This design was run with modified .lib files in place of the original ASAP7 PDK's. Gate delays, capacitances and power were changed (see the excerpt below), so these are not the results of the original ASAP7. The PDK's .lef, .gds and wire RC files are unchanged.

`src/rtl/laserdistance_pkg.sv`:
```
// Shared definitions for the laser distance averager: state encodings and
// controller constants, also imported by the testbench.
package laserdistance_pkg;

    typedef enum logic [2:0] {
        ST_IDLE  = 3'd0,
        ST_FIRE  = 3'd1,
        ST_GAP   = 3'd2,
        ST_COUNT = 3'd3,
        ST_DONE  = 3'd4,
        ST_ERR   = 3'd5
    } ld_state_e;

    // Laser pulse down-counter width; holds PULSE_CYCLES-1 for PULSE_CYCLES up to 15.
    localparam int PULSE_W = 4;

endpackage

```
`src/rtl/laser_avg_dp.sv`:
```
// Datapath for the distance averager: per-shot counter, accumulator, shot
// index and the held result D, all moved by strobes from the controller.
module laser_avg_dp #(
    parameter int WIDTH    = 16,
    parameter int AVG_LOG2 = 2
) (
    input  logic             clk,
    input  logic             reset,
    input  logic             clr_meas_i,
    input  logic             clr_cnt_i,
    input  logic             inc_i,
    input  logic             acc_i,
    input  logic             load_i,
    output logic [WIDTH-1:0] cnt_o,
    output logic             last_shot_o,
    output logic [WIDTH-1:0] d_o
);

    localparam int AW = WIDTH + AVG_LOG2;
    localparam logic [AVG_LOG2:0] LAST_IDX = (AVG_LOG2 + 1)'((1 << AVG_LOG2) - 1);

    logic [WIDTH-1:0]  cnt_q, cnt_d;
    logic [AW-1:0]     acc_q, acc_d;
    logic [AVG_LOG2:0] idx_q, idx_d;
    logic [WIDTH-1:0]  d_q, d_d;
    logic [AW-1:0]     acc_sum;

    // The final shot is accumulated and averaged on the same edge, so D
    // is taken from the sum including the current shot.
    assign acc_sum = acc_q + AW'(cnt_q);

    always_comb begin
        cnt_d = cnt_q;
        acc_d = acc_q;
        idx_d = idx_q;
        d_d   = d_q;
        if (clr_cnt_i) begin
            cnt_d = '0;
        end else if (inc_i) begin
            cnt_d = cnt_q + WIDTH'(1);
        end
        if (clr_meas_i) begin
            acc_d = '0;
            idx_d = '0;
        end else if (acc_i) begin
            acc_d = acc_sum;
            idx_d = idx_q + (AVG_LOG2 + 1)'(1);
        end
        if (load_i) begin
            d_d = WIDTH'(acc_sum >> AVG_LOG2);
        end
    end

    always_ff @(posedge clk) begin
        if (!reset) begin
            cnt_q <= '0;
            acc_q <= '0;
            idx_q <= '0;
            d_q   <= '0;
        end else begin
            cnt_q <= cnt_d;
            acc_q <= acc_d;
            idx_q <= idx_d;
            d_q   <= d_d;
        end
    end

    assign cnt_o       = cnt_q;
    assign last_shot_o = (idx_q == LAST_IDX);
    assign d_o         = d_q;

endmodule

```
`src/rtl/laser_distance_avg.sv`:
```
// Laser rangefinder controller: fires 2**AVG_LOG2 shots, times each
// reflection and reports the truncated average distance in clock cycles.
//
//   state | meaning
//   IDLE  | waiting for start button B
//   FIRE  | laser on for PULSE_CYCLES cycles
//   GAP   | one cycle, shot counter cleared
//   COUNT | counting cycles until sensor S reflects or timeout
//   DONE  | averaged result loaded into D, valid pulse
//   ERR   | shot timed out, valid+err pulse, D kept
module laser_distance_avg
    import laserdistance_pkg::*;
#(
    parameter int WIDTH        = 16,
    parameter int AVG_LOG2     = 2,
    parameter int PULSE_CYCLES = 1,
    parameter int TIMEOUT      = 1000
) (
    input  logic             clk,
    input  logic             reset,
    input  logic             B,
    input  logic             S,
    output logic             L,
    output logic [WIDTH-1:0] D,
    output logic             valid,
    output logic             err,
    output logic             busy
);

    localparam logic [PULSE_W-1:0] PULSE_LAST = PULSE_W'(PULSE_CYCLES - 1);
    localparam logic [WIDTH-1:0]   TO_LAST    = WIDTH'(TIMEOUT - 1);

    ld_state_e          state_q;
    logic [PULSE_W-1:0] pulse_q;
    logic               valid_q;
    logic               err_q;

    logic             clr_meas, clr_cnt, inc, acc, load;
    logic [WIDTH-1:0] cnt;
    logic             last_shot;
    logic             timeout_hit;

    assign timeout_hit = (cnt == TO_LAST);

    always_comb begin
        clr_meas = (state_q == ST_IDLE) && B;
        clr_cnt  = (state_q == ST_GAP);
        inc      = (state_q == ST_COUNT) && !S;
        acc      = (state_q == ST_COUNT) && S;
        load     = acc && last_shot;
    end

    always_ff @(posedge clk) begin
        if (!reset) begin
            state_q <= ST_IDLE;
            pulse_q <= '0;
            valid_q <= 1'b0;
            err_q   <= 1'b0;
        end else begin
            valid_q <= 1'b0;
            err_q   <= 1'b0;
            case (state_q)
                ST_IDLE: begin
                    if (B) begin
                        state_q <= ST_FIRE;
                        pulse_q <= PULSE_LAST;
                    end
                end
                ST_FIRE: begin
                    if (pulse_q == '0) begin
                        state_q <= ST_GAP;
                    end else begin
                        pulse_q <= pulse_q - PULSE_W'(1);
                    end
                end
                ST_GAP: begin
                    state_q <= ST_COUNT;
                end
                ST_COUNT: begin
                    if (S) begin
                        if (last_shot) begin
                            state_q <= ST_DONE;
                            valid_q <= 1'b1;
                        end else begin
                            state_q <= ST_FIRE;
                            pulse_q <= PULSE_LAST;
                        end
                    end else if (timeout_hit) begin
                        state_q <= ST_ERR;
                        valid_q <= 1'b1;
                        err_q   <= 1'b1;
                    end
                end
                ST_DONE, ST_ERR: begin
                    state_q <= ST_IDLE;
                end
                default: begin
                    state_q <= ST_IDLE;
                end
            endcase
        end
    end

    laser_avg_dp #(
        .WIDTH    (WIDTH),
        .AVG_LOG2 (AVG_LOG2)
    ) u_dp (
        .clk         (clk),
        .reset       (reset),
        .clr_meas_i  (clr_meas),
        .clr_cnt_i   (clr_cnt),
        .inc_i       (inc),
        .acc_i       (acc),
        .load_i      (load),
        .cnt_o       (cnt),
        .last_shot_o (last_shot),
        .d_o         (D)
    );

    // Laser and busy come straight from state so they track it with no lag.
    assign L     = (state_q == ST_FIRE);
    assign busy  = (state_q != ST_IDLE);
    assign valid = valid_q;
    assign err   = err_q;

endmodule

```
`config.mk`:
```
export PLATFORM = asap7
export DESIGN_NAME = laser_distance_avg
export DESIGN_NICKNAME = d
export VERILOG_FILES = /design/src/rtl/laserdistance_pkg.sv /design/src/rtl/laser_avg_dp.sv /design/src/rtl/laser_distance_avg.sv
export SDC_FILE = /design/constraint.sdc
export NUM_CORES = 1
export LEC_CHECK = 0
export BC_NLDM_LIB_FILES = /design/modified/asap7sc7p5t_AO_RVT_FF_nldm_211120.lib /design/modified/asap7sc7p5t_INVBUF_RVT_FF_nldm_220122.lib /design/modified/asap7sc7p5t_OA_RVT_FF_nldm_211120.lib /design/modified/asap7sc7p5t_SIMPLE_RVT_FF_nldm_211120.lib /design/modified/asap7sc7p5t_SEQ_RVT_FF_nldm_220123.lib
export BUFFER_PORTS_ARGS = -buffer_cell BUFx3_ASAP7_75t_R
export CAP_MARGIN = 40
export CORE_MARGIN = 1
export CORE_UTILIZATION = 31
export CORNER = BC
export DETAILED_ROUTE_END_ITERATION = 10
export PLACE_DENSITY = 0.58
export SYNTH_ARGS = -nofsm -noshare
export SYNTH_HDL_FRONTEND = slang
export SYNTH_SLANG_ARGS = --single-unit
```
`constraint.sdc`:
```
# times in ps, capacitances in fF
create_clock -name clk -period 170 [get_ports clk]
set_input_delay 42.5 -clock clk [delete_from_list [all_inputs] [get_ports clk]]
set_output_delay 42.5 -clock clk [all_outputs]
set_load 0.5 [all_outputs]
```
`asap7_excerpts/config.mk`:
```
# Excerpt of asap7/config.mk
# The design's config.mk overrides what is set with ?=.
export DONT_USE_CELLS          = *x1p*_ASAP7* *xp*_ASAP7*
export DONT_USE_CELLS          += SDF* ICG*
export IO_PLACER_H             ?= M4
export IO_PLACER_V             ?= M5
export MIN_ROUTING_LAYER       ?= M2
export MIN_CLK_ROUTING_LAYER   ?= M4
export MAX_ROUTING_LAYER       ?= M7
```
`asap7_excerpts/tech.lef`:
```
# Excerpt of asap7/lef/asap7_tech_1x_201209.lef
LAYER M2
  TYPE ROUTING ;
  DIRECTION HORIZONTAL ;
  WIDTH 0.018 ;
  PITCH 0.045 0.036 ;
END M2
LAYER M3
  TYPE ROUTING ;
  DIRECTION VERTICAL ;
  PITCH 0.036 ;
  WIDTH 0.018 ;
END M3
LAYER M4
  TYPE ROUTING ;
  DIRECTION HORIZONTAL ;
  PITCH 0.048 ;
  WIDTH 0.024 ;
END M4
LAYER M5
  TYPE ROUTING ;
  DIRECTION VERTICAL ;
  PITCH 0.048 ;
  WIDTH 0.024 ;
END M5
LAYER M6
  TYPE ROUTING ;
  DIRECTION HORIZONTAL ;
  PITCH 0.064 ;
  WIDTH 0.032 ;
END M6
LAYER M7
  TYPE ROUTING ;
  DIRECTION VERTICAL ;
  PITCH 0.064 ;
  WIDTH 0.032 ;
  TYPE ROUTING ;
  DIRECTION VERTICAL ;
END M7
# Excerpt of asap7/lef/asap7sc7p5t_28_R_1x_220121a.lef
SITE asap7sc7p5t
  CLASS CORE ;
  SIZE 0.054 BY 0.270 ;
END asap7sc7p5t
```
`asap7_excerpts/setRC.tcl`:
```
# Excerpt of asap7/setRC.tcl
# kohm/um and fF/um, for estimates until the routed wires are extracted.
set_layer_rc -layer M2 -resistance 4.62311E-02 -capacitance 1.84542E-01
set_layer_rc -layer M3 -resistance 3.63251E-02 -capacitance 1.53955E-01
set_layer_rc -layer M4 -resistance 2.03083E-02 -capacitance 1.89434E-01
set_layer_rc -layer M5 -resistance 1.93005E-02 -capacitance 1.71593E-01
set_layer_rc -layer M6 -resistance 1.18619E-02 -capacitance 1.76146E-01
set_layer_rc -layer M7 -resistance 1.25311E-02 -capacitance 1.47030E-01
set_wire_rc -signal -resistance 3.23151E-02 -capacitance 1.73323E-01
set_wire_rc -clock -resistance 5.13971E-02 -capacitance 1.44549E-01
```
`asap7_excerpts/modified/cells.lib`:
```
/* modified .lib: these are not the original PDK's values */
/* An excerpt, not the whole library; the values are the modified ones that the flow read. Cells:
   for some kinds of gate, the type with the most total area after synthesis (run 1). Some cells of
   the worst setup path after synthesis (run 1) are included. Delay tables are given for some arcs
   of that path, cut to the rows and columns near its slews and loads. Where several tables fit an
   arc's edges, the slowest sets its delay; tables that set no delay on this path are left out. The
   other tables are samples, cut to their first index points. All files have the units and
   conditions of the first. Other cells, attributes and tables are omitted. */
/* /design/modified/asap7sc7p5t_AO_RVT_FF_nldm_211120.lib (modified) */
library (asap7sc7p5t_AO_RVT_FF_nldm_211120) {
  delay_model : table_lookup;
  capacitive_load_unit (1,ff);
  leakage_power_unit : "1pW";
  time_unit : "1ps";
  voltage_unit : "1V";
  nom_voltage : 0.77;
  lu_table_template (delay_template_7x7_x1) {
    variable_1 : input_net_transition;
    variable_2 : total_output_net_capacitance;
  }
  cell (AO211x2_ASAP7_75t_R) {
    area : 0.23328;
    pin (Y) {
      direction : output;
      function : "(A1 * A2) + (B) + (C)";
      timing () {
        related_pin : "A2";
        timing_sense : positive_unate;
        timing_type : combinational;
        cell_fall (delay_template_7x7_x1) {
          index_1 ("5, 10");
          index_2 ("2.88, 5.76, 11.52");
          values ( \
            "15.9353, 19.276, 25.1406", \
            "16.7821, 20.128, 26.002" \
          );
        }
      }
    }
    pin (A1) {
      direction : input;
      capacitance : 0.959078;
    }
    pin (A2) {
      direction : input;
      capacitance : 0.908817;
    }
    pin (B) {
      direction : input;
      capacitance : 0.867633;
    }
    pin (C) {
      direction : input;
      capacitance : 0.906302;
    }
  }
  cell (AO21x1_ASAP7_75t_R) {
    area : 0.08748;
    leakage_power () {
      value : 205.858;
    }
    pin (Y) {
      direction : output;
      function : "(A1 * A2) + (B)";
    }
    pin (A1) {
      direction : input;
      capacitance : 0.595208;
    }
    pin (A2) {
      direction : input;
      capacitance : 0.608806;
    }
    pin (B) {
      direction : input;
      capacitance : 0.609084;
    }
  }
}
/* /design/modified/asap7sc7p5t_INVBUF_RVT_FF_nldm_220122.lib (modified) */
library (asap7sc7p5t_INVBUF_RVT_FF_nldm_211120) {
  lu_table_template (delay_template_7x7_x1) {
    variable_1 : input_net_transition;
    variable_2 : total_output_net_capacitance;
  }
  cell (BUFx2_ASAP7_75t_R) {
    area : 0.0729;
    leakage_power () {
      value : 187.004;
    }
    pin (Y) {
      direction : output;
      function : "A";
    }
    pin (A) {
      direction : input;
      capacitance : 0.761695;
    }
  }
  cell (BUFx3_ASAP7_75t_R) {
    area : 0.08748;
    pin (Y) {
      direction : output;
      function : "A";
      timing () {
        related_pin : "A";
        timing_sense : positive_unate;
        timing_type : combinational;
        cell_fall (delay_template_7x7_x1) {
          index_1 ("5, 10, 20, 40");
          index_2 ("1.44, 2.88, 5.76, 11.52");
          values ( \
            "8.2792, 9.37428, 11.2214, 14.4839", \
            "9.37666, 10.4725, 12.3151, 15.5788", \
            "11.474, 12.5673, 14.4133, 17.6857", \
            "14.5907, 15.7716, 17.6994, 21.0363" \
          );
        }
      }
    }
    pin (A) {
      direction : input;
      capacitance : 0.915437;
    }
  }
  cell (INVx1_ASAP7_75t_R) {
    area : 0.04374;
    leakage_power () {
      value : 76.9742;
    }
    pin (Y) {
      direction : output;
      function : "!A";
      timing () {
        related_pin : "A";
        timing_sense : negative_unate;
        timing_type : combinational;
        cell_rise (delay_template_7x7_x1) {
          index_1 ("5, 10");
          index_2 ("0.72, 1.44");
          values ( \
            "3.60364, 4.97388", \
            "4.62915, 6.14069" \
          );
        }
      }
    }
    pin (A) {
      direction : input;
      capacitance : 0.629019;
    }
  }
}
/* /design/modified/asap7sc7p5t_OA_RVT_FF_nldm_211120.lib (modified) */
library (asap7sc7p5t_OA_RVT_FF_nldm_211120) {
  lu_table_template (delay_template_7x7_x1) {
    variable_1 : input_net_transition;
    variable_2 : total_output_net_capacitance;
  }
  power_lut_template (power_template_7x7_x1) {
    variable_1 : input_transition_time;
    variable_2 : total_output_net_capacitance;
  }
  cell (OA211x2_ASAP7_75t_R) {
    area : 0.11664;
    leakage_power () {
      value : 193.371;
    }
    pin (Y) {
      direction : output;
      function : "(A1 * B * C) + (A2 * B * C)";
      timing () {
        related_pin : "B";
        timing_sense : positive_unate;
        timing_type : combinational;
        when : "(A1 * A2 * C)";
        cell_fall (delay_template_7x7_x1) {
          index_1 ("10, 20, 40");
          index_2 ("1.44, 2.88");
          values ( \
            "17.3789, 19.2193", \
            "19.3806, 21.2236", \
            "23.8351, 25.6574" \
          );
        }
      }
      internal_power () {
        related_pin : "C";
        when : "(!A1 * A2 * B)";
        rise_power (power_template_7x7_x1) {
          index_1 ("5, 10");
          index_2 ("1.44, 2.88");
          values ( \
            "0.266058, 0.273013", \
            "0.263591, 0.270311" \
          );
        }
      }
    }
    pin (A1) {
      direction : input;
      capacitance : 0.703516;
    }
    pin (A2) {
      direction : input;
      capacitance : 0.741545;
    }
    pin (B) {
      direction : input;
      capacitance : 0.568122;
    }
    pin (C) {
      direction : input;
      capacitance : 0.581439;
    }
  }
}
/* /design/modified/asap7sc7p5t_SIMPLE_RVT_FF_nldm_211120.lib (modified) */
library (asap7sc7p5t_SIMPLE_RVT_FF_nldm_250407) {
  lu_table_template (delay_template_7x7) {
    variable_1 : input_net_transition;
    variable_2 : total_output_net_capacitance;
  }
  power_lut_template (power_template_7x7) {
    variable_1 : input_transition_time;
    variable_2 : total_output_net_capacitance;
  }
  cell (AND3x1_ASAP7_75t_R) {
    area : 0.08748;
    cell_leakage_power : 91.5649;
    leakage_power () {
      value : 91.5649;
    }
    pin (Y) {
      direction : output;
      function : "(A * B * C)";
    }
    pin (A) {
      direction : input;
      capacitance : 0.666388;
    }
    pin (B) {
      direction : input;
      capacitance : 0.624696;
    }
    pin (C) {
      direction : input;
      capacitance : 0.658325;
    }
  }
  cell (AND4x1_ASAP7_75t_R) {
    area : 0.10206;
    pin (Y) {
      direction : output;
      function : "(A * B * C * D)";
      timing () {
        related_pin : "C";
        timing_sense : positive_unate;
        timing_type : combinational;
        cell_fall (delay_template_7x7) {
          index_1 ("5, 10, 20, 40");
          index_2 ("1.44, 2.88");
          values ( \
            "9.98956, 12.5988", \
            "11.2384, 13.8545", \
            "13.4044, 16.0382", \
            "16.4366, 19.1213" \
          );
        }
      }
    }
    pin (A) {
      direction : input;
      capacitance : 0.670742;
    }
    pin (B) {
      direction : input;
      capacitance : 0.626136;
    }
    pin (C) {
      direction : input;
      capacitance : 0.624353;
    }
    pin (D) {
      direction : input;
      capacitance : 0.642657;
    }
  }
  cell (FAx1_ASAP7_75t_R) {
    area : 0.20412;
    pin (CON) {
      direction : output;
      function : "(!A * !B) + (!A * !CI) + (!B * !CI)";
      timing () {
        related_pin : "CI";
        timing_sense : negative_unate;
        timing_type : combinational;
        when : "(A * !B)";
        cell_fall (delay_template_7x7) {
          index_1 ("5, 10, 20");
          index_2 ("1.44, 2.88, 5.76, 11.52");
          values ( \
            "11.6444, 16.5824, 26.3405, 45.764", \
            "12.8671, 17.8284, 27.6069, 47.0451", \
            "15.3599, 20.3348, 30.1459, 49.6197" \
          );
        }
      }
    }
    pin (SN) {
      direction : output;
      function : "(A * B * !CI) + (A * !B * CI) + (!A * B * CI) + (!A * !B * !CI)";
    }
    pin (A) {
      direction : input;
      capacitance : 2.53367;
    }
    pin (B) {
      direction : input;
      capacitance : 2.78006;
    }
    pin (CI) {
      direction : input;
      capacitance : 2.0476;
    }
  }
  cell (MAJx2_ASAP7_75t_R) {
    area : 0.13122;
    cell_leakage_power : 190.632;
    leakage_power () {
      value : 190.632;
    }
    pin (Y) {
      direction : output;
      function : "(A * B) + (A * C) + (B * C)";
    }
    pin (A) {
      direction : input;
      capacitance : 0.81851;
    }
    pin (B) {
      direction : input;
      capacitance : 1.55087;
    }
    pin (C) {
      direction : input;
      capacitance : 1.33555;
    }
  }
  cell (NAND2x1_ASAP7_75t_R) {
    area : 0.08748;
    cell_leakage_power : 156.269;
    leakage_power () {
      value : 156.269;
    }
    pin (Y) {
      direction : output;
      function : "(!A) + (!B)";
      timing () {
        related_pin : "A";
        timing_sense : negative_unate;
        timing_type : combinational;
        cell_rise (delay_template_7x7) {
          index_1 ("5, 10, 20");
          index_2 ("0.72, 1.44");
          values ( \
            "4.03257, 5.07374", \
            "4.88487, 5.93226", \
            "6.39304, 7.63927" \
          );
        }
      }
      internal_power () {
        related_pin : "B";
        rise_power (power_template_7x7) {
          index_1 ("5, 10, 20");
          index_2 ("0.72, 1.44");
          values ( \
            "0.212373, 0.232193", \
            "0.193697, 0.210893", \
            "0.187094, 0.197381" \
          );
        }
      }
    }
    pin (A) {
      direction : input;
      capacitance : 1.25162;
    }
    pin (B) {
      direction : input;
      capacitance : 1.25344;
    }
  }
  cell (NOR2x1_ASAP7_75t_R) {
    area : 0.08748;
    cell_leakage_power : 69.2681;
    leakage_power () {
      value : 69.2681;
    }
    pin (Y) {
      direction : output;
      function : "(!A * !B)";
      timing () {
        related_pin : "A";
        timing_sense : negative_unate;
        timing_type : combinational;
        cell_rise (delay_template_7x7) {
          index_1 ("10, 20");
          index_2 ("1.44, 2.88");
          values ( \
            "6.84733, 9.40188", \
            "8.18536, 11.0239" \
          );
        }
      }
    }
    pin (A) {
      direction : input;
      capacitance : 1.45985;
    }
    pin (B) {
      direction : input;
      capacitance : 1.47961;
    }
  }
  cell (OR3x1_ASAP7_75t_R) {
    area : 0.08748;
    cell_leakage_power : 173.28;
    leakage_power () {
      value : 173.28;
    }
    pin (Y) {
      direction : output;
      function : "(A) + (B) + (C)";
    }
    pin (A) {
      direction : input;
      capacitance : 0.588326;
    }
    pin (B) {
      direction : input;
      capacitance : 0.551868;
    }
    pin (C) {
      direction : input;
      capacitance : 0.581641;
    }
  }
  cell (OR5x1_ASAP7_75t_R) {
    area : 0.11664;
    pin (Y) {
      direction : output;
      function : "(A) + (B) + (C) + (D) + (E)";
      timing () {
        related_pin : "C";
        timing_sense : positive_unate;
        timing_type : combinational;
        cell_fall (delay_template_7x7) {
          index_1 ("5, 10");
          index_2 ("0.72, 1.44, 2.88");
          values ( \
            "15.7591, 17.4446, 20.1767", \
            "16.2601, 17.9446, 20.675" \
          );
        }
      }
    }
    pin (A) {
      direction : input;
      capacitance : 0.510606;
    }
    pin (B) {
      direction : input;
      capacitance : 0.47023;
    }
    pin (C) {
      direction : input;
      capacitance : 0.468427;
    }
    pin (D) {
      direction : input;
      capacitance : 0.468792;
    }
    pin (E) {
      direction : input;
      capacitance : 0.505484;
    }
  }
  cell (XOR2x2_ASAP7_75t_R) {
    area : 0.16038;
    cell_leakage_power : 181.378;
    leakage_power () {
      value : 181.378;
    }
    pin (Y) {
      direction : output;
      function : "(A * !B) + (!A * B)";
      timing () {
        related_pin : "A";
        timing_sense : non_unate;
        timing_type : combinational;
        cell_rise (delay_template_7x7) {
          index_1 ("5, 10");
          index_2 ("1.44, 2.88");
          values ( \
            "16.4296, 18.2684", \
            "17.4733, 19.315" \
          );
        }
      }
    }
    pin (A) {
      direction : input;
      capacitance : 1.37424;
    }
    pin (B) {
      direction : input;
      capacitance : 1.4928;
    }
  }
}
/* /design/modified/asap7sc7p5t_SEQ_RVT_FF_nldm_220123.lib (modified) */
library (asap7sc7p5t_SEQ_RVT_FF_nldm_220123) {
  lu_table_template (delay_template_7x7) {
    variable_1 : input_net_transition;
    variable_2 : total_output_net_capacitance;
  }
  power_lut_template (passive_power_template_7x1) {
    variable_1 : input_transition_time;
  }
  cell (DFFHQNx1_ASAP7_75t_R) {
    area : 0.2916;
    leakage_power () {
      value : 173.303;
    }
    pin (QN) {
      direction : output;
      function : "IQN";
      timing () {
        related_pin : "CLK";
        timing_sense : non_unate;
        timing_type : rising_edge;
        cell_fall (delay_template_7x7) {
          index_1 ("5, 10");
          index_2 ("0.72, 1.44");
          values ( \
            "25.7768, 28.6312", \
            "26.9968, 29.8537" \
          );
        }
      }
    }
    pin (CLK) {
      direction : input;
      capacitance : 0.652512;
      internal_power () {
        when : "(!D * !QN)";
        fall_power (passive_power_template_7x1) {
          index_1 ("5, 10, 20");
          values ( \
            "0.635046, 0.62992, 0.625358" \
          );
        }
      }
    }
    pin (D) {
      direction : input;
      capacitance : 0.776687;
    }
    ff (IQN,IQNN) {
      clocked_on : "CLK";
      next_state : "!D";
    }
  }
}
```
Results with the modified .lib:
Word level (Yosys, flattened, before mapping)
Cells that the tools add are included.
W data, S select, Z words.
- bitwise logic cells: 2
- divide/modulo/power cells: 0
- eq/ne operators: 11
- reductions and logical operators: 15
- $add $sub $neg: 4
- magnitude comparators: 0
- multiplexer cells: 14
- multiply operators: 0
- shift-type cells: 0
- operator list (operator ; number):
    $add A18 B16 Y18 ; 1
    $add A16 B1 Y16 const B ; 1
    $eq A16 B10 Y1 const B ; 1
    $mux W4 ; 4
    $mux W3 ; 5
    $pmux W3 S4 ; 1
    $pmux W4 S3 ; 1
    $eq A3 B2 Y1 const B ; 3
    $ne A2 B2 Y1 const B ; 4
    $reduce_bool A3 Y1 ; 2
    $reduce_and A5 Y1 ; 1
    $logic_and A1 B1 Y1 ; 4
    $logic_not A4 Y1 ; 1
    $reduce_or A2 Y1 ; 2
    $sub A4 B1 Y4 const B ; 1
    $add A3 B1 Y3 const B ; 1
    $eq A3 B1 Y1 const B ; 1
    $logic_not A3 Y1 ; 1
    $mux W1 ; 3
    $ne A3 B3 Y1 const B ; 1
    $reduce_and A3 Y1 ; 1
    $reduce_or A3 Y1 ; 1
    $ne A2 B1 Y1 const B ; 1
    $not A1 Y1 ; 2
    other kinds (2) ; 2
- logic and storage cells: 54
- bits in writable memories: 0
- flip-flop bits (word level): 62
- input port bits: 4
- memories: 0
- output and inout bits: 20
- latch bits: 0
- ROM bits: 0

Longest topological paths before layout
Gate-level depths: netlist (run 1).
- depth after elaboration: 4
- mapped depth: 10
- mapped depth without buffers: 8

Hierarchy
Synthesis (run 1) repeated with hierarchy kept, for this count alone.
- cells, all modules: 455
- area, all modules: 57.635 um^2
- modules (own cells, without submodules) (module ; sequential area each (um^2) ; area each (um^2) ; cells each ; instances):
    laser_avg_dp ; 15.455 ; 49.251 ; 386 ; 1
    laser_distance_avg ; 2.624 ; 8.384 ; 69 ; 1

Least setup slack after synthesis (run 1)
Ideal clock, no wire load.
- kind: register -> register
- from: register u_dp.cnt_q[0], in the netlist u_dp.cnt_o[0]
- to: register u_dp.d_q[14], in the netlist u_dp.d_o[14]
- slack: -12.3 ps
- period minus slack after synthesis: 182.3 ps
- required time: 157.7 ps
- path buffers: 2
- arrival time: 169.9 ps
- stages on the path, launching flop included: 11
- library setup time: 12.3 ps
- cell sequence: DFFHQNx1 -> BUFx3 -> NOR2x1 -> FAx1 -> OA211x2 -> OR5x1 -> BUFx3 -> AO21x1 -> AO211x2 -> AND4x1 -> NOR3x1
- longest elaborated chain between the ends: 1
- ends and longest elaborated chain (item ; line ; RTL):
    start, declared ; laser_avg_dp.sv:22 ; logic [WIDTH-1:0] cnt_q, cnt_d;
    start signal, assigned ; laser_avg_dp.sv:61 ; cnt_q <= cnt_d;
    $add A18 B16 Y18 ; laser_avg_dp.sv:30 ; assign acc_sum = acc_q + AW'(cnt_q);
    end signal, assigned ; laser_avg_dp.sv:59 ; d_q <= '0;
    end signal, assigned ; laser_avg_dp.sv:64 ; d_q <= d_d;
    end, declared ; laser_avg_dp.sv:25 ; logic [WIDTH-1:0] d_q, d_d;
No other way between the ends.
A chain may end at the register's enable or synchronous reset.

Worst setup path after layout (run 1)
- from: register u_dp.acc_q[0]
- to: register u_dp.d_q[15], in the netlist u_dp.d_o[15]
- longest elaborated chain between the ends: 1
- ends and longest elaborated chain (item ; line ; RTL):
    start, declared ; laser_avg_dp.sv:23 ; logic [AW-1:0] acc_q, acc_d;
    start signal, assigned ; laser_avg_dp.sv:57 ; acc_q <= '0;
    start signal, assigned ; laser_avg_dp.sv:62 ; acc_q <= acc_d;
    $add A18 B16 Y18 ; laser_avg_dp.sv:30 ;
No other way between the ends.

Use of the excerpt's cells after synthesis (run 1)
- cells by type (library cell ; number ; total area (um^2)):
    DFFHQNx1 ; 62 ; 18.079
    NAND2x1 ; 38 ; 3.324
    OA211x2 ; 28 ; 3.266
    XOR2x2 ; 19 ; 3.047
    AND3x1 ; 31 ; 2.712
    AO21x1 ; 24 ; 2.100
    OR3x1 ; 22 ; 1.925
    AND4x1 ; 18 ; 1.837
    INVx1 ; 40 ; 1.750
    BUFx2 ; 19 ; 1.385
    MAJx2 ; 9 ; 1.181
    AO211x2 ; 3 ; 0.700
    NOR2x1 ; 8 ; 0.700
    OR5x1 ; 4 ; 0.467
    BUFx3 ; 4 ; 0.350
    FAx1 ; 1 ; 0.204
    types not in the excerpt (21) ; 132 ; 15.251
    all cells ; 462 ; 58.276

Worst setup path after synthesis (run 1), arc by arc
Ideal clock, no wire load.
- kind: register -> register
- launch clock arrival: 0.0 ps
- arcs (library cell ; arc ; edge in and out ; input transition (ps) ; fanout ; output load (fF) ; cell delay (ps)):
    DFFHQNx1 ; CLK -> QN ; rise -> fall ; 0.0 ; 1 ; 0.92 ; 25.3
    BUFx3 ; A -> Y ; fall -> fall ; 11.3 ; 8 ; 7.39 ; 13.5
    NOR2x1 ; A -> Y ; fall -> rise ; 10.5 ; 1 ; 2.04 ; 8.0
    FAx1 ; CI -> CON ; rise -> fall ; 13.4 ; 3 ; 3.26 ; 20.0
    OA211x2 ; B -> Y ; fall -> fall ; 33.1 ; 2 ; 1.05 ; 21.8
    OR5x1 ; C -> Y ; fall -> fall ; 6.6 ; 1 ; 0.92 ; 16.4
    BUFx3 ; A -> Y ; fall -> fall ; 6.6 ; 6 ; 4.90 ; 11.0
    AO21x1 ; A2 -> Y ; fall -> fall ; 7.8 ; 2 ; 1.50 ; 13.4
    AO211x2 ; A2 -> Y ; fall -> fall ; 8.9 ; 8 ; 6.58 ; 20.8
    AND4x1 ; C -> Y ; fall -> fall ; 16.3 ; 1 ; 1.87 ; 13.4
    NOR3x1 ; B -> Y ; fall -> rise ; 8.8 ; 1 ; 0.78 ; 6.3
- arrival time: 169.9 ps
- required time: 157.7 ps
- slack: -12.3 ps

Results with the modified .lib:
==> results of run 1 <==
cell families (layout without fill, tap and decap cells):
group           Yosys count  count (layout)  share of synthesized area (%)
flops                    62              62                           31.0
buf+inv                  65             114                           6.43
xor+xnor                 34              34                           9.41
simple gates            176             176                           27.7
fa+ha+maj                10              10                           2.38
compound gates          115             115                           23.1
power by group:
part	leakage [nW]	switching [mW]	internal, mW
combinational	68.3	0.109	0.0738
clock	3.43	0.254	0.206
sequential	11.8	0.0112	0.494
routing by layer:
layer / wire length (microns) / GRT usage, %
M7: 0 / 0
M6: 0 / 0
M5: 29 / 2.05
M4: 77 / 1.25
M3: 584 / 12.1
M2: 500 / 13.8
synth_stat cells (all sizes together), types with 2 or more instances:
library cell	count
NAND2	38
INV	40
OR5	4
OR3	22
OA211	28
OR2	21
AND2	22
NOR2	8
BUF	25
OA21	23
XNOR2	15
AND3	31
OR4	10
AOI21	13
OA22	2
DFFHQN	62
AOI211	6
AO21	25
OAI21	10
XOR2	19
AND4	18
MAJ	9
AO211	3
final cells by class:
type / count / area share, %
Sequential cell: 62 / 27.2
Inverter: 40 / 2.66
Multi-Input combinational cell: 335 / 55.0
Clock buffer: 13 / 2.66
Tap cell: 100 / 4.39
Clock inverter: 3 / 0.285
Timing Repair Buffer: 58 / 7.81
how the worst max path moves through the flow:
stage | cells past startpoint | to | slack [ps]
CTS | 8 | u_dp.d_o[15]$_SDFFE_PN0P_ | -3
global route | 8 | u_dp.acc_q[14]$_SDFFE_PP0P_ | -3
global placement | 8 | u_dp.d_o[14]$_SDFFE_PN0P_ | -5
detailed placement | 8 | u_dp.d_o[14]$_SDFFE_PN0P_ | -7
floorplan | 9 | u_dp.d_o[14]$_SDFFE_PN0P_ | -9
finish | 8 | u_dp.d_o[15]$_SDFFE_PN0P_ | -2
flip-flops by register name, summed over array words and instances, names as in the netlist:
register and cells:
u_dp.acc_q 18, u_dp.cnt_o 16, u_dp.d_o 16, pulse_q 4, state_q 3, u_dp.idx_q 3, err 1, valid 1
per-stage QoR:
step / cell area (sq um) / utilization [%] / setup TNS, ps / hold slack, ps / setup slack (ps)
after floorplan: 58.3 / - / -68.3 / 30.2 / -8.78
after global placement: 64.2 / 34.8 / -15.2 / 31.2 / -5.08
after detailed placement: 64.2 / 34.8 / -32.8 / 31.1 / -6.53
after CTS: 66.2 / 35.9 / -11.2 / 24.0 / -2.83
after global routing: 66.4 / 36.0 / -10.1 / 23.6 / -2.87
final: 66.4 / 36.0 / -2.29 / 25.0 / -1.55
worst max-delay path: stages (launching register included):
cell	delay, ps
DFFHQNx2	39
NOR2x2	7
FAx1	18
OA211x2	23
OR5x1	18
AO21x1	15
AO211x2	21
AND3x1	11
OR4x1	13
timing repair:
action,in CTS,in global routing
endpoints found under the setup margin,9,11
setup buffers,1,2
resized for setup,0,1
pin swaps,4,9
gates cloned,0,0
==> results by group, run 1 <==
Worst hold path
  • Hold depth: 2
  • HP Start: reset
  • Hold worst-path end: u_dp.idx_q[2]$_SDFFE_PP0P_
  • Min-Delay Path Class: in2reg

Routing
  • Via-to-Cell Ratio: 6.90
  • Drt total wl: 1190 microns
  • Drc violations: 0
  • DR vias: around 4.2k
  • DR pass1 iterations: 5
  • WL/cell: 1.95 microns
  • Initial DRC count: just over 100
  • ANT nets after route: 0

Outcome
  • Status: complete, but fails checks
  • Failing checks: negative setup slack

Clock tree
  • Worst-skew pair later-pin latency: roughly 33 ps
  • CTS max path bufs: 2
  • CTS Hold Bufs: 0
  • H-tree Lvls: 3
  • Num CTS Buffers: 9
  • Root Driver: BUFx4
  • TritonCTS clock tree: done
  • Clock transition at the registers of the reported paths: approximately 13 ps
  • Num Clock Sinks: 62

Cells and area
  • Fill count: 892
  • NumNets Final: 511
  • Cell Count, Final, Fillers Out: 611
  • Diodes inserted: 0
  • Reg area: 18.1 sq um
  • Area of the multi-input gates: approximately 37 sq um
  • Most frequent cells in the layout: DFFHQNx1 (61), BUFx3 (56), INVx1 (40), NAND2x1 (38), AND3x1 (31)
  • Share of cells above drive strength 1: roughly 43%
  • P&R area growth vs syn: 14.0%
  • Commonest non-fill, non-tap cell in the layout: DFFHQNx1

Logic synthesis
  • Cell accounting for the most synthesized area: DFFHQNx1
  • Sequential area share after synthesis: 31.0%
  • Yosys cell types: 37
  • Yosys warns: 1
  • Syn Inst Count: 462
  • Area share of the leading cell type in the synthesized netlist: 31.0%
  • Avg Inst Size Synth: 0.126 sq um
  • Mapped cell area: 58.3 sq um
  • Post-synth ARST share: 0%
  • Mapped Nets: 467
  • Yosys reg bits: 62
  • Top post-synthesis cells by area: DFFHQNx1 (31%), NAND2x1 (5.7%), OA211x2 (5.6%)
  • Top FF cell, synth: DFFHQNx1

Floorplan
  • I/O pin total: 24
  • Die Span X: 15.7 microns
  • FP Rows: 50
  • Die Y: approximately 16 microns
  • Core ar.: 184 sq um
  • Initial Utilization: 31.6%
  • Die Area: 247 sq um

Critical path
  • Worst-path maximum fanout: 8
  • Endpoint of the worst register-to-register path: u_dp.d_o[15]$_SDFFE_PN0P_
  • Kind of critical path: reg2reg
  • Reg-to-reg setup timing slack: -2 ps
  • Critical Path RT: 200 ps
  • R2r startpoint: u_dp.acc_q[0]$_SDFFE_PP0P_
  • CP Capture Type: flip-flop
  • Worst setup SP type: flip-flop
  • Worst Setup SP: u_dp.acc_q[0]$_SDFFE_PP0P_
  • Worst Path Arrival: 201 ps
  • R2R cell count: 8

Job
  • Max_cap viols: 0

Power and ir drop
  • Leak Pwr: between 80 and 90 nW
  • Worst vdd ir: between 3000 and 4000 uV
  • PwrDens: about 17000 mW/mm^2
  • Total power: 1.15 mW

STA
  • Period utilization: 101%
  • Fin Clk Skew: ~2.7 ps
  • Minimum clock period: 172 ps
  • Final hold vios: 0
  • Final setup margin: -1.55 ps
  • RSZ-0062 raised after global routing: true
  • Worst rel slew slack: 85.4%
  • Final setup vio count: 3
  • Final Max Slew Viols: 0
  • Least-Margin Pin Slew: between 40 and 50 ps
  • Max Fclk: 5.83 GHz

Placed design
  • DP HPWL: around 890 microns
  • Cells after DPL: between 500 and 600
  • Placer Congestion: 0.549
  • PortBufs: 23

GRT
  • GRT Overall Usage: 6.02%
  • Total gr overflow: 0
  • Pin count of the biggest net entering global routing: 31
  • Vias in the first global route: 3884
  • First-pass GRT wire length: 1890 microns
Note: power is estimated with default switching activity, not from simulation.
==> run 2, diff against run 1 <==
- TNS_END_PERCENT: default -> 10
Results with the modified .lib:
==> run 2 against run 1 <==
- the flow still finishes with violations (negative setup slack)
- setup slack got worse by 0.87 ps
- cell count unchanged
- sequential power about the same
- critical path depth unchanged
- clock skew decreased by 0.52 ps
- register-to-register slack about the same
- count of clock-buffer cells in the layout decreased by 2
- power decreased by 7.4%
- global-route usage about the same
- largest cell class unchanged
- largest power group unchanged
- highest routed layer unchanged
==> results by group, run 2 (same netlist as run 1, synthesis figures left out) <==
Outcome
  • Status: complete, but fails checks
  • Failing checks: negative setup slack

Critical path
  • Reg-to-reg setup timing slack: -2 ps (about the same)
  • Critical Path RT: 199 ps (about the same)
  • Worst setup SP type: flip-flop
  • CP Capture Type: flip-flop
  • R2R cell count: 8 (unchanged)
  • Worst Path Arrival: 201 ps (about the same)
  • Worst-path maximum fanout: 8 (unchanged)
  • Kind of critical path: reg2reg

Routing
  • DR vias: 4227 (+0.28%)
  • DR WL M3: 585 microns (+0.17%)
  • Via-to-Cell Ratio: 6.92 (+0.28%)
  • WL/cell: 1.95 microns (about the same)
  • DR pass1 iterations: 4 (-1)
  • ANT nets after route: 0 (unchanged)
  • Initial DRC count: 84 (-17%)
  • Drc violations: 0 (unchanged)
  • Drt total wl: 1190 microns (about the same)
  • M4 WL: 69 microns (-10%)
  • DRT M2 WL: 504 microns (+0.80%)
  • Top sig layer: M5

Cells and area
  • Reg with most FFs: u_dp.acc_q
  • P&R area growth vs syn: 13.4%
  • Max FFs per register: 18 (unchanged)
  • Diodes inserted: 0 (unchanged)
  • Share of cells above drive strength 1: 43.1% (unchanged)
  • NumNets Final: 513 (+0.39%)
  • Cell Count, Final, Fillers Out: 611 (unchanged)
  • Most frequent cells in the layout: DFFHQNx1 (61), BUFx3 (58), INVx1 (42), NAND2x1 (38), AND3x1 (31)
  • Commonest non-fill, non-tap cell in the layout: DFFHQNx1

Power and ir drop
  • Leak Pwr: 83.3 nW (-0.27%)
  • Pint: 0.711 mW (-8.1%)
  • Total power: 1.06 mW (-7.4%)
  • P_sw: 0.351 mW (-6.1%)
  • Worst vdd ir: 3310 uV (-16%)
  • PwrDens: 16100 mW/mm^2 (-7.0%)
  • Seq pwr share: 47.6% (+3.6 points)
  • Clock share of power: 35.4% (-4.7 points)
  • Combinational power share: 17.1% (+1.2 points)
  • Sw Ratio: 33.0% (+0.46 points)

Floorplan
  • FP Rows: 50 (unchanged)
  • Die Span X: 15.7 microns (unchanged)
  • Die Area: 247 sq um (unchanged)
  • Core ar.: 184 sq um (unchanged)
  • Die Y: 15.7 microns (unchanged)
  • I/O pin total: 24 (unchanged)
  • Initial Utilization: 31.6% (unchanged)

STA
  • Final setup vio count: 4 (+1)
  • Worst rel slew slack: 85.3% (-0.086 points)
  • RSZ-0062 raised after global routing: true
  • Minimum clock period: 172 ps (+0.874 ps)
  • Max Fclk: 5.80 GHz (-0.51%)
  • Final setup margin: -2.42 ps (-0.874 ps)
  • Period utilization: 101% (+0.51 points)
  • Final hold vios: 0 (unchanged)
  • Final Max Slew Viols: 0 (unchanged)
  • Least-Margin Pin Slew: 46.9 ps (+0.275 ps)
  • Fin Clk Skew: 2.14 ps (-0.516 ps)

Clock tree
  • H-tree Lvls: 3 (unchanged)
  • TritonCTS clock tree: done
  • Root Driver: BUFx4
  • CTS max path bufs: 2 (unchanged)
  • Worst-skew pair later-pin latency: 33 ps (about the same)
  • Clock transition at the registers of the reported paths: 12 ps (about the same)
  • CTS Hold Bufs: 0 (unchanged)
  • Num Clock Sinks: 62 (unchanged)
  • Num CTS Buffers: 9 (unchanged)

GRT
  • Vias in the first global route: 3988 (+2.7%)
  • Total gr overflow: 0 (unchanged)
  • GRT Overall Usage: 6.07% (+0.050 points)
  • Pin count of the biggest net entering global routing: 28 (-9.7%)
  • First-pass GRT wire length: 1920 microns (+1.6%)

Placed design
  • DP HPWL: 887 microns (+0.11%)
  • Placer Congestion: 0.562 (+2.3%)
  • PortBufs: 23 (unchanged)
  • Cells after DPL: 595 (+0.51%)

Worst hold path
  • Hold depth: 2 (unchanged)
  • Min-Delay Path Class: in2reg

Job
  • Max_cap viols: 0 (unchanged)
-- run 2: final cells by class --
class | instances | area, sq um
clock inverters | 3 | 0.175
flip-flops and latches | 62 | 18.1
fillers | 874 | 118
repair buffers | 60 | 5.37
multi-input cells | 335 | 36.5
well taps | 100 | 2.92
inverters | 40 | 1.75
clock buffers | 11 | 1.27
-- run 2: metrics by stage --
stage | utilization (%) | setup WS (ps) | setup TNS [ps] | cell area (sq um) | hold WS (ps)
after floorplan | - | -8.84 | -70.4 | 58.3 | 30.2
after global placement | 34.9 | -7.38 | -38.4 | 64.5 | 31.1
after detailed placement | 34.9 | -10.5 | -71.6 | 64.5 | 31.1
after CTS | 35.8 | -4.18 | -21.6 | 66.1 | 22.4
after global routing | 35.8 | -6.21 | -33.3 | 66.1 | 22.7
final | 35.8 | -2.42 | -6.88 | 66.1 | 24.8
-- run 2: final timing paths --
| check | from | end |
|---|---|---|
| worst max register to register | u_dp.acc_q[1]$_SDFFE_PP0P_ | u_dp.d_o[15]$_SDFFE_PN0P_ |
| worst min register to register | pulse_q[3]$_SDFFE_PN0P_ | pulse_q[3]$_SDFFE_PN0P_ |
| worst max-delay path | u_dp.acc_q[1]$_SDFFE_PP0P_ | u_dp.d_o[15]$_SDFFE_PN0P_ |
| worst min-delay path | reset | err$_SDFF_PP0_ |
-- run 2: power by group through the flow --
stage	clock (mW)	combinational, mW	sequential (mW)
global route	0.401	0.189	0.505
detailed placement	0	0.181	0.520
floorplan	0	0.145	0.522
finish	0.375	0.181	0.505
CTS	0.383	0.181	0.505
global placement	0	0.179	0.520
-- run 2: worst max-delay path, cell delays in order, from the launching register on --
cell and delay, ps:
DFFHQNx1 33, INVx1 12, FAx1 20, OA211x2 23, OR5x2 19, AO21x1 14
AO211x2 22, AND3x1 11, OR4x1 13
-- run 2: per-layer routing --
layer	GRT usage, %	up-vias
M7	0	-
M6	0	0
M5	2.02	0
M4	1.31	27
M3	12.3	159
M2	13.7	2338
M1	-	1703
-- run 2: what timing repair did --
action,in CTS,in global routing
endpoints found under the hold margin,0,0
setup buffers,2,0
setup endpoints to repair,11,12
pin swaps,9,9
resized for setup,2,0
==> run 3, diff against run 2 <==
- PLACE_DENSITY: 0.58 -> default
- PLACE_DENSITY_LB_ADDON: default -> 0.3
Results with the modified .lib:
==> run 3 against run 2 <==
- the flow now finishes without violations
- first-iteration DRC count grew 49%
- wire length rose by 0.50%
- largest power group unchanged
- sequential share of layout area shrank 0.16 points
- critical path depth unchanged
- combinational power barely moved
- maximum frequency grew 1.8%
- clock skew grew 0.49 ps
- register-to-register slack gained 3 ps
- largest cell class unchanged
- setup slack improved by 3.0 ps
- via count rose by 1.9%
==> results by group, run 3 (same netlist as run 1, synthesis figures left out) <==
STA
  • Final Max Slew Viols: 0 (unchanged)
  • Period utilization: 99.6% (-1.8 points)
  • Worst rel slew slack: 85.5% (+0.20 points)
  • RSZ-0062 raised after global routing: true
  • Max Fclk: 5.90 GHz (+1.8%)
  • Final setup vio count: 0 (-4)
  • Least-Margin Pin Slew: 46.3 ps (-0.634 ps)
  • Minimum clock period: 169 ps (-3.03 ps)
  • Fin Clk Skew: 2.63 ps (+0.492 ps)
  • Hold WS: 21.4 ps (-3.34 ps)
  • Final hold vios: 0 (unchanged)

Power and ir drop
  • PwrDens: 16300 mW/mm^2 (+1.5%)
  • Clock share of power: 36.8% (+1.4 points)
  • Worst vdd ir: 3750 uV (+14%)
  • Pint: 0.728 mW (+2.5%)
  • P_sw: 0.355 mW (+1.2%)
  • Total power: 1.08 mW (+2.1%)
  • Sw Ratio: 32.8% (-0.28 points)
  • Leak Pwr: 84.5 nW (+1.4%)
  • Seq pwr share: 46.5% (-1.1 points)
  • Combinational power share: 16.7% (-0.4 points)

Routing
  • DR pass1 iterations: 4 (unchanged)
  • DR vias: 4309 (+1.9%)
  • Drt total wl: 1200 microns (+0.50%)
  • ANT nets after route: 0 (unchanged)
  • Drc violations: 0 (unchanged)
  • Initial DRC count: 125 (+49%)
  • Via-to-Cell Ratio: 7.01 (+1.3%)
  • WL/cell: 1.94 microns (-0.15%)

Cells and area
  • Diodes inserted: 0 (unchanged)
  • P&R area growth vs syn: 14.1%
  • NumNets Final: 516 (+0.58%)
  • Reg with most FFs: u_dp.acc_q
  • Share of cells above drive strength 1: 43.1% (+0.054 points)
  • Most frequent cells in the layout: DFFHQNx1 (61), BUFx3 (61), INVx1 (42), NAND2x1 (38), AND3x1 (31)
  • Max FFs per register: 18 (unchanged)
  • Fill count: 897 (+2.6%)

Clock tree
  • Num Clock Sinks: 62 (unchanged)
  • CTS Hold Bufs: 0 (unchanged)
  • CTS max path bufs: 2 (unchanged)
  • Root Driver: BUFx4
  • H-tree Lvls: 3 (unchanged)
  • TritonCTS clock tree: done
  • CTS resizes: 0 (-2)
  • Clock transition at the registers of the reported paths: 13 ps (about the same)
  • Num CTS Buffers: 9 (unchanged)
  • Worst-skew pair later-pin latency: 33 ps (about the same)

Critical path
  • Crit-path leading delay family: compound AO/OA/AOI/OAI gates
  • Worst Path Buf+Inv: 0 (-1)
  • CP max stage cell: DFFHQNx2
  • Kind of critical path: reg2reg
  • Critical Path RT: 199 ps (about the same)
  • Largest stage delay on the critical path: 39 ps (+6 ps)
  • CP Capture Type: flip-flop
  • Worst Path Arrival: 198 ps (-3 ps)
  • Worst-path maximum fanout: 8 (unchanged)
  • Worst setup SP type: flip-flop
  • Worst-path cell chain: NOR2x2, FAx1, OA211x2, OR5x1, AO21x1, AO211x2, AND3x1, OR4x1

GRT
  • Total gr overflow: 0 (unchanged)
  • Pin count of the biggest net entering global routing: 28 (unchanged)
  • Vias in the first global route: 3950 (-0.95%)
  • GRT Overall Usage: 6.11% (+0.043 points)
  • First-pass GRT wire length: 1930 microns (+0.57%)

Worst hold path
  • Min-Delay Path Class: in2reg

Floorplan
  • Die Y: 15.7 microns (unchanged)
  • I/O pin total: 24 (unchanged)
  • Initial Utilization: 31.6% (unchanged)
  • FP Rows: 50 (unchanged)
  • Core ar.: 184 sq um (unchanged)
  • Die Span X: 15.7 microns (unchanged)
  • Die Area: 247 sq um (unchanged)

Placed design
  • DP HPWL: 890 microns (+0.33%)
  • Placer Congestion: 0.563 (+0.21%)
  • PortBufs: 23 (unchanged)

Outcome
  • Status: completed

Job
  • Max_cap viols: 0 (unchanged)
==> run 3: worst reg2reg max path, delay by kind of cell, from the launching register on <==
kind                       cells  stage delay (ps)
AOI/OAI and AO/OA              3               58
adders and majority gates      1               18
DFF                            1               39
and+or+nand+nor                4               50
==> run 3: repair_timing <==
item,4_1_cts,5_1_grt
setup endpoints to repair,6,10
pin swaps,2,5
setup buffers,1,1
==> run 3: path summary, 6_finish.rpt <==
kind	slack [ps]	end	start	cells after the start
setup / recovery	0.6	u_dp.d_o[15]$_SDFFE_PN0P_	u_dp.acc_q[0]$_SDFFE_PP0P_	8
hold / removal	21	pulse_q[1]$_SDFFE_PN0P_	reset	2
setup reg to reg	0.6	u_dp.d_o[15]$_SDFFE_PN0P_	u_dp.acc_q[0]$_SDFFE_PP0P_	8
hold reg to reg	31	pulse_q[3]$_SDFFE_PN0P_	pulse_q[3]$_SDFFE_PN0P_	2
==> run 3: stage by stage <==
stage                     setup TNS, ps  util [%]  std cells  area [sq um]  setup slack [ps]
after floorplan                   -70.4         -        462          58.3             -8.84
after global placement           -0.781      35.1        598          64.7            -0.781
after detailed placement          -3.31      35.1        598          64.7             -2.51
after CTS                         -2.26      36.0        614          66.4            -0.998
after global routing              -13.6      36.1        615          66.5             -3.73
final                                 0      36.1        615          66.5             0.605
==> run 3: cell type report <==
class                   count  area [sq um]  share of cell area [%]
multi-input cells         335          36.5                    54.9
repair buffers             63          5.63                    8.46
inverters                  40          1.75                    2.63
clock buffers              12          1.44                    2.17
clock inverters             3         0.160                   0.241
flip-flops and latches     62          18.1                    27.2
well taps                 100          2.92                    4.39
==> run 3: layer usage <==
metal / vias to the layer above / global-route usage (%) / wire length (microns)
M1: 1710 / - / -
M4: 32 / 1.46 / 77
M6: 0 / 0 / 0
M2: 2388 / 14.2 / 513
M7: - / 0 / 0
M3: 179 / 12.0 / 572
M5: 0 / 2.08 / 33
==> run 3: power by group through the flow <==
stage	Clock, mW	Combinational, mW	Sequential (mW)
floorplan	0	0.145	0.522
global placement	0	0.178	0.519
detailed placement	0	0.180	0.519
CTS	0.404	0.180	0.504
global route	0.422	0.188	0.504
finish	0.399	0.181	0.504
